<file path="src/rtl/tff_count_sequencer.sv">
// Bounded up/down counter built on a bank of T flip-flops.
// The controller computes a toggle vector each cycle; the bank applies
// Q <= Q ^ T at every non-reset edge, so Q only ever moves through T.
module tff_count_sequencer #(
  parameter int WIDTH       = 4,
  parameter bit AUTO_RELOAD = 1'b0
) (
  input  logic             CLK,
  input  logic             RST_N,
  input  logic             START,
  input  logic             PAUSE,
  input  logic             ABORT,
  input  logic             UP,
  input  logic [WIDTH-1:0] LIMIT,
  output logic [WIDTH-1:0] T,
  output logic [WIDTH-1:0] Q,
  output logic [WIDTH-1:0] Q_Prime,
  output logic             BUSY,
  output logic             DONE,
  output logic [1:0]       STATE
);

  typedef enum logic [1:0] {
    IDLE   = 2'b00,
    RUN    = 2'b01,
    HOLD   = 2'b10,
    FINISH = 2'b11
  } state_t;

  state_t           state_q;
  state_t           state_n;
  logic [WIDTH-1:0] q_q;
  logic [WIDTH-1:0] lim_q;
  logic             up_q;
  logic [WIDTH-1:0] t_c;
  logic             latch_c;
  logic [WIDTH-1:0] inc_vec;
  logic [WIDTH-1:0] dec_vec;
  logic [WIDTH-1:0] target;
  logic [WIDTH-1:0] new_start;
  logic [WIDTH-1:0] old_start;

  // Ripple toggle vectors: a bit toggles when every lower bit is 1 (up) or 0 (down)
  always_comb begin
    inc_vec    = '0;
    dec_vec    = '0;
    inc_vec[0] = 1'b1;
    dec_vec[0] = 1'b1;
    for (int i = 1; i < WIDTH; i++) begin
      inc_vec[i] = inc_vec[i-1] & q_q[i-1];
      dec_vec[i] = dec_vec[i-1] & ~q_q[i-1];
    end
  end

  assign target    = up_q ? lim_q : '0;
  assign new_start = UP   ? '0    : LIMIT;
  assign old_start = up_q ? '0    : lim_q;

  // Next-state and toggle selection; ABORT beats PAUSE beats counting
  always_comb begin
    state_n = state_q;
    t_c     = '0;
    latch_c = 1'b0;
    case (state_q)
      IDLE: begin
        if (START && !ABORT) begin
          latch_c = 1'b1;
          t_c     = q_q ^ new_start;
          state_n = RUN;
        end
      end
      RUN: begin
        if (ABORT) begin
          state_n = IDLE;
        end else if (PAUSE) begin
          state_n = HOLD;
        end else if (q_q == target) begin
          state_n = FINISH;
        end else begin
          t_c = up_q ? inc_vec : dec_vec;
        end
      end
      HOLD: begin
        if (ABORT) begin
          state_n = IDLE;
        end else if (!PAUSE) begin
          state_n = RUN;
        end
      end
      FINISH: begin
        if (!AUTO_RELOAD || ABORT) begin
          state_n = IDLE;
        end else begin
          t_c     = q_q ^ old_start;
          state_n = RUN;
        end
      end
      default: state_n = IDLE;
    endcase
    if (!RST_N) begin
      t_c     = '0;
      latch_c = 1'b0;
    end
  end

  // Bank update, state register and latched sequence parameters
  always_ff @(posedge CLK) begin
    if (!RST_N) begin
      q_q     <= '0;
      state_q <= IDLE;
      lim_q   <= '0;
      up_q    <= 1'b0;
    end else begin
      q_q     <= q_q ^ t_c;
      state_q <= state_n;
      if (latch_c) begin
        lim_q <= LIMIT;
        up_q  <= UP;
      end
    end
  end

  assign T       = t_c;
  assign Q       = q_q;
  assign Q_Prime = ~q_q;
  assign BUSY    = (state_q != IDLE);
  assign DONE    = (state_q == FINISH);
  assign STATE   = state_q;

endmodule
</file>
<file path="config.mk">
export PLATFORM = ihp-sg13g2
export DESIGN_NAME = tff_count_sequencer
export DESIGN_NICKNAME = d
export VERILOG_FILES = /design/src/rtl/tff_count_sequencer.sv
export SDC_FILE = /design/constraint.sdc
export NUM_CORES = 1
export LEC_CHECK = 0
export BUFFER_PORTS_ARGS = -buffer_cell sg13g2_buf_4
export CAP_MARGIN = 0
export CORE_AREA = 24 24 87 90
export DETAILED_ROUTE_END_ITERATION = 7
export DIE_AREA = 0 0 111 114
export PLACE_DENSITY = 0.73
export SLEW_MARGIN = 10
export SYNTH_ARGS = -nofsm -noshare
export SYNTH_HDL_FRONTEND = slang
export SYNTH_SLANG_ARGS = --single-unit
</file>
<file path="constraint.sdc">
create_clock -name CLK -period 1.51 [get_ports CLK]
set_clock_uncertainty 0.2 [all_clocks]
set_input_delay 0.0755 -clock CLK [delete_from_list [all_inputs] [get_ports CLK]]
set_output_delay 0.0755 -clock CLK [all_outputs]
set_load 0.02 [all_outputs]
</file>
==> out/metrics.cfg, run 1 <==
[status]
outcome = finished, violations left
failed_checks = setup timing

[sta]
drv_fanout = 0
hold_viol = 0
setup_violations = 1
slew_headroom = 0.915
finalCriticalPeriod_ns = 1.51
finalCritPeriodShare = 1.00
worst_pin_slew_ns = 0.213
max_freq_mhz = 661
rsz0062_at_grt = yes
fin_ws_ns = -0.00282
maxSlewViolCount = 0
hold-worst-slack_ns = 0.0349

[grt]
grt_use_total = 0.0467
antenna_found_initial = 0
grt_overflow = 0
grt_pass1_wl_um = 6580
grt_pass1_vias = 1105
grt_start_max_net_pins = 9

[power_and_ir_drop]
powerDensity_nw_per_um2 = 278
leakagePower_nw = 107
irDropWorstVdd_mv = 3.02
totalPowerFinal_mw = 0.656

[die]
die_h_um = 114
start_util = 0.421
core_area_um2 = 3800
die_x_um = 111
die-area_um2 = 12700
tap_cells = 0
rows = 16
ios = 26

[clock_tree]
cts_root_buf = buf_2
cts_max_level = 1
clockBufferDepth = 2
clk_latency_ns = 0.17
cts_tree = built
clock-sinks = 11
cts_buffers = 3
clk_pin_slew_ns = 0.07

[synth]
syn_inst = 122
netlist_area_um2 = 1600
netlist.top_cell.by_area = dfrbpq_1
ys_warn_count = 1
syn_avg_cell_area_um2 = 13.1
synthTopCellsByArea = dfrbpq_1 (34%), o21ai_1 (10%), nand4_1 (8.2%)
synth_seq_area_share = 0.337
synth_cell_types = 28
synth_seq_cells = 11
synth_top_area_share = 0.337

[detailed_routing]
dr.pass1.iters = 4
viasPerCell = 5.92
drt-total-wl_um = 4240
first_iter_violations = 132
drc = 0
ant_nets = 0
vias = 1124
wl_per_cell_um = 22.3

[place]
place_congestion = 0.544
io_buffers = 25
placed_area_um2 = 2040
dpl.hpwl_um = 3290
place_ws_ns = 0.0489

[setup_path]
worstPathArrival_ns = 1.24
crit_path_end_kind = output pin
crit_required_ns = 1.23
cp-start-kind = register
crit_fanout = 4
crit_type = reg2out

[cells_and_area]
area_growth_syn_to_layout_pct = 47.7
num_antenna_cells = 0
final_cell_area_um2 = 2360
drive_above_1_share = 0.232
nets = 201

[min_path]
hp-class = in2reg

[run]
drv_cap = 0

==> registers in the layout (all words and copies together) (netlist names) <==
name	cells
Q	4
STATE	2
lim_q	4
up_q	1
==> final timing paths <==
check / startpoint / to / slack [ns] / cells past startpoint
max: STATE[0] / T[1] / -0.003 / 7
min reg2reg: lim_q[2] / lim_q[2] / 0.13 / 2
max reg2reg: STATE[0] / Q[2] / 0.21 / 6
min: RST_N / Q[2] / 0.03 / 5
==> critical path, cell delays in order (launching register included) <==
cell and delay, ns:
dfrbpq_2 0.21, inv_4 0.03, nor4_2 0.20, and4_2 0.22
o21ai_1 0.08, buf_2 0.10, o21ai_1 0.09, buf_4 0.13
==> layer usage <==
metal / vias to the layer above / track usage / routed length, µm
Metal1: 567 / - / -
Metal2: 508 / 0.114 / 2030
Metal3: 49 / 0.0725 / 1930
Metal4: 0 / 0.00694 / 289
Metal5: - / 0 / 0
==> cells by family after synthesis <==
group / after synthesis / share of synthesized area
simple gates: 60 / 0.356
compound gates: 25 / 0.147
buf+inv: 18 / 0.0873
flops: 11 / 0.337
xor+xnor: 5 / 0.0454
mux: 2 / 0.0227
other cells: 1 / 0.00454
==> per-stage QoR <==
step / cells / TNS [ns] / util
final: 190 / -0.00282 / 0.622
after global routing: 190 / -0.283 / 0.622
after CTS: 182 / 0 / 0.605
after detailed placement: 161 / 0 / 0.537
after global placement: 161 / 0 / 0.537
after floorplan: 132 / 0 / -
==> area by class of cell <==
| cell class | count | area (µm²) |
|---|---|---|
| clock inverter | 1 | 5.44 |
| sequential | 11 | 553 |
| inverter | 13 | 78.0 |
| multi-input combinational | 92 | 914 |
| tie | 11 | 79.8 |
| clock buffer | 3 | 27.2 |
| timing repair buffer | 59 | 706 |
| fill | 203 | 1440 |
==> power breakdown <==
part           internal, mW  switching, mW
clock                0.0418         0.0643
combinational        0.0649         0.0649
sequential            0.410         0.0105
==> Yosys cell counts <==
cell type and n:
and3_1 1, and4_2 2, nand2_1 7, buf_4 1, a21o_1 2, dfrbpq_1 11
buf_1 1, nand2b_1 4, nor2_1 9, nor3_1 4, o21ai_1 18, xnor2_1 4
or2_1 1, a22oi_1 1, tiehi 1, buf_2 2, a21oi_1 4, nand4_1 12
xor2_1 1, mux2_1 2, and2_1 3, inv_4 1, inv_1 12, buf_8 1
nand3_1 13, nor4_2 1, nor2b_1 2, nor4_1 1
==> repair_timing <==
item	in CTS	in global routing
hold endpoints to repair	8	0
pin swaps	5	10
setup endpoints to repair	4	4
hold buffers	10	0
setup buffers	7	8
gates resized for setup	6	3
==> cell usage in the layout (no fill, tap or decap) <==
cell type      netlist  routed
buf_4                1      25
buf_1                1      21
o21ai_1             18      18
nand3_1             13      13
inv_1               12      12
nand4_1             12      12
tiehi                1      11
dlygate4sd3_1        0      10
nor2_1               9       9
dfrbpq_2             0       8
nand2_1              7       7
buf_2                2       6
nor3_1               4       4
a21oi_1              4       4
xnor2_1              4       4
nand2b_1             4       4
dfrbpq_1            11       3
and2_1               3       3
nor2b_1              2       2
and4_2               2       2
a21o_1               2       2
mux2_1               2       2
inv_2                0       1
inv_4                1       1
nor4_2               1       1
xor2_1               1       1
a22oi_1              1       1
or2_1                1       1
nor4_1               1       1
and3_1               1       1
No activity file was read; power rests on OpenSTA's default activity.
==> run 2, diff against run 1 <==
--- a/config.mk
+++ b/config.mk
@@ -5,8 +5,7 @@
 export SDC_FILE = /design/constraint.sdc
 export NUM_CORES = 1
 export LEC_CHECK = 0
-export BUFFER_PORTS_ARGS = -buffer_cell sg13g2_buf_4
-export CAP_MARGIN = 0
+export BUFFER_PORTS_ARGS = -buffer_cell sg13g2_buf_2
 export CORE_AREA = 24 24 87 90
 export DETAILED_ROUTE_END_ITERATION = 7
 export DIE_AREA = 0 0 111 114
==> run 2 against run 1 <==
  * The flow still finishes with violations (setup timing)
  * First-iteration DRC count fell by 20%
  * Count of clock-buffer cells in the layout stayed put
  * Hold slack improved by 0.016 ns
  * Register-to-register slack got worse by 0.05 ns
  * Maximum frequency fell by 0.36%
  * Core utilization decreased by 3.4 points
  * Final area is 5.5% lower
  * Sequential power barely moved
  * Sequential share of layout area increased by 1.3 points
  * Combinational power fell by 10%
  * Largest cell class unchanged
==> out/metrics.cfg, run 2 (synthesis gave the netlist of run 1 again) <==
[status]
outcome = finished, violations left
failed_checks = setup timing

[clock_tree]
cts_root_buf = buf_2
clk_pin_slew_ns = 0.07  ; about the same
cts_max_level = 1  ; unchanged
cts_buffers = 3  ; unchanged
clk_latency_ns = 0.17  ; about the same
clockBufferDepth = 2  ; unchanged
clock-sinks = 11  ; unchanged
cts_tree = built

[die]
die-area_um2 = 12700  ; unchanged
start_util = 0.421  ; unchanged
rows = 16  ; unchanged
ios = 26  ; unchanged
die_h_um = 114  ; unchanged
core_area_um2 = 3800  ; unchanged
tap_cells = 0  ; unchanged
die_x_um = 111  ; unchanged

[power_and_ir_drop]
switchingPower_mw = 0.139  ; -0.32%
clock_power_share = 0.168  ; +0.006
switching_share = 0.216  ; +0.00305
powerDensity_nw_per_um2 = 289  ; +4.0%
irDropWorstVdd_mv = 1.94  ; -36%
intPower_mw = 0.505  ; -2.1%
pwr-share-seq = 0.650  ; +0.010
pwr-share-comb = 0.182  ; -0.016
leakagePower_nw = 108  ; +1.0%

[cells_and_area]
layout_commonest_cell = buf_2
regArea_um2 = 552  ; -0.33%
final_cell_mix = buf_2 (31), buf_1 (19), o21ai_1 (18)
num_antenna_cells = 0  ; unchanged
nets = 200  ; -0.50%
multi_input_area_um2 = 914  ; unchanged
area_growth_syn_to_layout_pct = 39.6
drive_above_1_share = 0.228  ; -0.00407
n_fill_cell = 230  ; +13%
stdcell_count = 189  ; -0.53%
final_cell_area_um2 = 2230  ; -5.5%

[run]
drv_cap = 0  ; unchanged

[setup_path]
max_stage_delay_ns = 0.22  ; about the same
crit_type = reg2out
worstPathArrival_ns = 1.24  ; about the same
crit_path_end_kind = output pin
crit_path_end = T[1]
crit_required_ns = 1.23  ; about the same
cp-start-kind = register
r2r-end = Q[0]
cp_num_cells = 7  ; unchanged
timing.rr.start = STATE[0]
r2r_slack_ns = 0.16  ; -0.05 ns
crit_chain = inv_4 -> nor4_2 -> and4_2 -> o21ai_1 -> buf_2 -> o21ai_1 -> buf_2
startpoint = STATE[0]
crit_fanout = 4  ; unchanged
critPathTopFamily = simple AND/OR/NAND/NOR gates
rr_worst_depth = 7  ; +1
cp_slowest_cell = and4_2
cp_num_buf_inv = 3  ; unchanged

[detailed_routing]
dr.pass1.iters = 4  ; unchanged
drc = 0  ; unchanged
vias = 1091  ; -2.9%
ant_nets = 0  ; unchanged
drt-total-wl_um = 4250  ; +0.14%
viasPerCell = 5.77  ; -2.4%
first_iter_violations = 106  ; -20%
wl_per_cell_um = 22.5  ; +0.67%

[sta]
worst_pin_slew_ns = 0.224  ; +0.0111 ns
drv_fanout = 0  ; unchanged
finalCritPeriodShare = 1.01  ; +0.00358
hold_viol = 0  ; unchanged
rsz0062_at_grt = yes
finalCriticalPeriod_ns = 1.52  ; +0.00541 ns
maxSlewViolCount = 0  ; unchanged
fin_ws_ns = -0.00822  ; -0.00541 ns
slew_headroom = 0.911  ; -0.00442
setup_violations = 1  ; unchanged
max_freq_mhz = 659  ; -0.36%
tns_ns = -0.00822  ; -0.00541 ns

[place]
placed_area_um2 = 1910  ; -6.3%
io_buffers = 25  ; unchanged
place_congestion = 0.544  ; about the same
place_ws_ns = 0.0574  ; +0.00851 ns
dpl.hpwl_um = 3230  ; -1.8%
place_inst = 162  ; +0.62%

[min_path]
hp-class = in2reg
worstHoldStart = RST_N

[grt]
grt_pass1_vias = 1059  ; -4.2%
grt_pass1_wl_um = 6700  ; +1.8%
antenna_found_initial = 0  ; unchanged
grt_use_total = 0.0470  ; +0.000329
grt_start_max_net_pins = 9  ; unchanged
grt_overflow = 0  ; unchanged

==> run 2: cell types whose count changed in the layout (fill, tap and decap cells not counted), sizes merged <==
cell | before | now
buf | 52 | 51
==> run 2: worst min-delay path by stage <==
stage / cells past startpoint / end
finish: 5 / Q[1]
global route: 5 / Q[2]
CTS: 5 / Q[1]
detailed placement: 3 / lim_q[3]
global placement: 3 / lim_q[3]
floorplan: 2 / lim_q[3]
==> run 2: routing by layer <==
metal / vias up / global-route usage / routed length (µm) / share of wire
Metal5: - / 0 / 0 / 0
Metal4: 0 / 0 / 276 / 0.065
Metal3: 61 / 0.0767 / 1930 / 0.45
Metal2: 465 / 0.116 / 2040 / 0.48
Metal1: 565 / - / - / -
==> run 2: what timing repair did <==
| action | CTS | global route |
|---|---|---|
| setup buffers | 6 | 7 |
| endpoints found under the setup margin | 4 | 4 |
| hold endpoints to repair | 8 | 0 |
| hold buffers | 10 | 0 |
| pin swaps | 4 | 10 |
| gates resized for setup | 6 | 4 |
==> run 2: metrics by stage <==
stage                     hold WS, ns  total power [mW]  utilization
after floorplan               -0.0140             0.485            -
after global placement         0.0603             0.517        0.503
after detailed placement       0.0648             0.519        0.503
after CTS                      0.0377             0.643        0.569
after global routing           0.0595             0.671        0.587
final                          0.0511             0.645        0.587
==> run 2: power groups by stage <==
stage          Combinational (mW)  Sequential (mW)  Clock, mW
6_report                    0.117            0.419      0.108
4_1_cts                     0.112            0.418      0.113
3_5_place_dp               0.0942            0.425          0
2_1_floorplan              0.0592            0.425          0
3_3_place_gp               0.0921            0.425          0
5_1_grt                     0.129            0.420      0.122
==> run 2: worst register-to-register path, stage by stage, from the launching register on <==
cell and delay (ns):
dfrbpq_2 0.21, inv_4 0.03, buf_1 0.11, nand4_1 0.22, buf_2 0.19, mux2_1 0.16, nor3_1 0.04, nor3_1 0.08
==> run 2: final cells by class <==
cell class / count / share of cell area
clock buffers: 3 / 0.0122
multi-input cells: 92 / 0.409
inverters: 13 / 0.0341
repair buffers: 58 / 0.259
flip-flops and latches: 11 / 0.247
tie cells: 11 / 0.0357
clock inverters: 1 / 0.00244
==> run 3, diff against run 2 <==
==> constraint.sdc (replaced) <==
create_clock -name CLK -period 1.51 [get_ports CLK]
set_clock_uncertainty 0.2 [all_clocks]
set_input_delay 0.0755 -clock CLK [delete_from_list [all_inputs] [get_ports CLK]]
set_output_delay 0.0755 -clock CLK [all_outputs]
set_load 0.05 [all_outputs]
==> run 3 against run 2 <==
  * The run still ends with setup timing unresolved
  * Via count rose by 5.1%
  * Flip-flop and latch count unchanged
  * Hold slack lost 0.0042 ns
  * Non-clock buffer count increased by 13
  * Die area is the same
  * Final area grew 6.7%
  * Core utilization grew 4.0 points
  * Maximum frequency is 5.7% lower
  * Combinational power is 21% higher
  * Cell count increased by 6.9%
  * Clock power is essentially flat
  * Power increased by 4.6%
  * Critical endpoint is now Q[2]
  * Largest power group unchanged
==> out/metrics.cfg, run 3 (synthesis gave the netlist of run 1 again) <==
[grt]
gr-usage-metal2 = 0.128  ; +0.0120
use_metal4 = 0.00116  ; +0.00116
grt_busiest_layer = Metal2
antenna_found_initial = 0  ; unchanged
grt_pass1_wl_um = 6640  ; -0.87%
gr-usage-metal3 = 0.0662  ; -0.0105
grt_overflow = 0  ; unchanged
grt_start_max_net_pins = 9  ; unchanged
grt_use_total = 0.0468  ; -0.000247
grt_pass1_vias = 1085  ; +2.5%

[place]
placed_area_um2 = 1910  ; -0.28%
place_ws_ns = 0.0438  ; -0.0136 ns
dpl.hpwl_um = 3110  ; -3.6%
place_congestion = 0.488  ; -10%
io_buffers = 25  ; unchanged

[min_path]
min_path_cells = 5  ; unchanged
hold_end = Q[1]
hp-class = in2reg
worstHoldStart = RST_N

[die]
die-area_um2 = 12700  ; unchanged
die_h_um = 114  ; unchanged
core_area_um2 = 3800  ; unchanged
rows = 16  ; unchanged
tap_cells = 0  ; unchanged
ios = 26  ; unchanged
start_util = 0.421  ; unchanged
die_x_um = 111  ; unchanged

[sta]
finalCritPeriodShare = 1.07  ; +0.0611
worst_pin_slew_ns = 0.355  ; +0.131 ns
rsz0062_at_grt = yes
fin_ws_ns = -0.100  ; -0.0922 ns
drv_fanout = 0  ; unchanged
slew_headroom = 0.859  ; -0.0522
hold-worst-slack_ns = 0.0469  ; -0.00421 ns
max_freq_mhz = 621  ; -5.7%
maxSlewViolCount = 0  ; unchanged
setup_violations = 9  ; +8
hold_viol = 0  ; unchanged
finalCriticalPeriod_ns = 1.61  ; +0.0922 ns

[power_and_ir_drop]
switching_share = 0.240  ; +0.0242
leakagePower_nw = 107  ; -1.2%
clock_power_share = 0.165  ; -0.003
pwr-share-comb = 0.210  ; +0.028
intPower_mw = 0.513  ; +1.4%
irDropWorstVdd_mv = 3.15  ; +63%
switchingPower_mw = 0.162  ; +16%
powerDensity_nw_per_um2 = 283  ; -2.0%
pwr-share-seq = 0.625  ; -0.025

[cells_and_area]
layout_commonest_cell = buf_1
utilization = 0.627  ; +0.0396
final_cell_mix = buf_1 (30), buf_2 (27), o21ai_1 (18)
area_growth_syn_to_layout_pct = 49.0
drive_above_1_share = 0.248  ; +0.0200
final_cell_area_um2 = 2380  ; +6.7%
nets = 213  ; +6.5%
num_antenna_cells = 0  ; unchanged

[setup_path]
rr_worst_depth = 12  ; +5
crit_path_end_kind = register
worstPathArrival_ns = 1.46  ; +0.22 ns
r2r-end = Q[2]
crit_fanout = 5  ; +1
crit_required_ns = 1.36  ; +0.13 ns
crit_type = reg2reg
timing.rr.start = STATE[0]
r2r_slack_ns = -0.10  ; -0.26 ns
cp-start-kind = register

[clock_tree]
clk_latency_ns = 0.18  ; about the same
clock-sinks = 11  ; unchanged
clk_pin_slew_ns = 0.07  ; about the same
cts_root_buf = buf_2
clockBufferDepth = 2  ; unchanged
cts_tree = built
cts_max_level = 1  ; unchanged
cts_buffers = 3  ; unchanged

[detailed_routing]
wl_per_cell_um = 22.2  ; -1.3%
first_iter_violations = 121  ; +14%
viasPerCell = 5.68  ; -1.6%
drt-total-wl_um = 4480  ; +5.4%
ant_nets = 0  ; unchanged
drc = 0  ; unchanged
vias = 1147  ; +5.1%
dr.pass1.iters = 4  ; unchanged

[status]
outcome = finished, violations left
failed_checks = setup timing

[run]
drv_cap = 0  ; unchanged

run 3: cell types whose count changed in the layout (fill, tap and decap cells not counted), sizes merged:
cell  before  now
buf       51   64
run 3: cell type report:
type | instances | area [µm²]
clock buffer | 3 | 27.2
clock inverter | 1 | 5.44
fill | 194 | 1420
inverter | 13 | 92.5
multi-input combinational | 92 | 914
sequential | 11 | 555
tie | 11 | 79.8
timing repair buffer | 71 | 709
run 3: critical path: stages (launching register included):
cell and delay [ns]:
dfrbpq_2 0.22, inv_4 0.03, nor4_2 0.17, buf_1 0.14, buf_1 0.08, buf_1 0.07
buf_1 0.07, buf_1 0.08, buf_1 0.08, nand4_1 0.11, buf_4 0.12, nand4_1 0.04
nand4_1 0.09
run 3: stage by stage:
| stage | cells | setup TNS [ns] | power [mW] |
|---|---|---|---|
| after floorplan | 132 | -0.0107 | 0.503 |
| after global placement | 158 | 0 | 0.535 |
| after detailed placement | 158 | 0 | 0.537 |
| after CTS | 185 | -0.162 | 0.664 |
| after global routing | 202 | -1.40 | 0.705 |
| final | 202 | -0.563 | 0.675 |
run 3: worst max path at each step:
stage          slack, ns  cells past startpoint   end     start
6_report           -0.10                     12  Q[2]  STATE[0]
5_1_grt            -0.19                     12  Q[2]  STATE[0]
4_1_cts            -0.06                      7  T[1]  STATE[0]
3_5_place_dp        0.04                      6  T[1]      up_q
3_3_place_gp        0.07                      6  T[1]      up_q
2_1_floorplan     -0.004                      5  T[1]  STATE[0]
run 3: layer usage:
metal	part of all wire	routed length, µm
Metal2	0.53	2380
Metal3	0.41	1820
Metal4	0.060	267
Metal5	0.00089	4
run 3: power by group through the flow:
stage | Sequential [mW] | Clock (mW) | Combinational [mW]
after floorplan | 0.434 | 0 | 0.0689
after CTS | 0.420 | 0.115 | 0.129
after global routing | 0.421 | 0.131 | 0.153
final | 0.422 | 0.111 | 0.142
after detailed placement | 0.429 | 0 | 0.108
after global placement | 0.428 | 0 | 0.107
run 3: what timing repair did:
item | 4_1_cts | 5_1_grt
hold endpoints to repair | 8 | 0
gates resized for setup | 6 | 5
endpoints found under the setup margin | 4 | 9
hold buffers | 10 | 0
setup buffers | 13 | 17
cloned | 0 | 0
pin swaps | 10 | 9
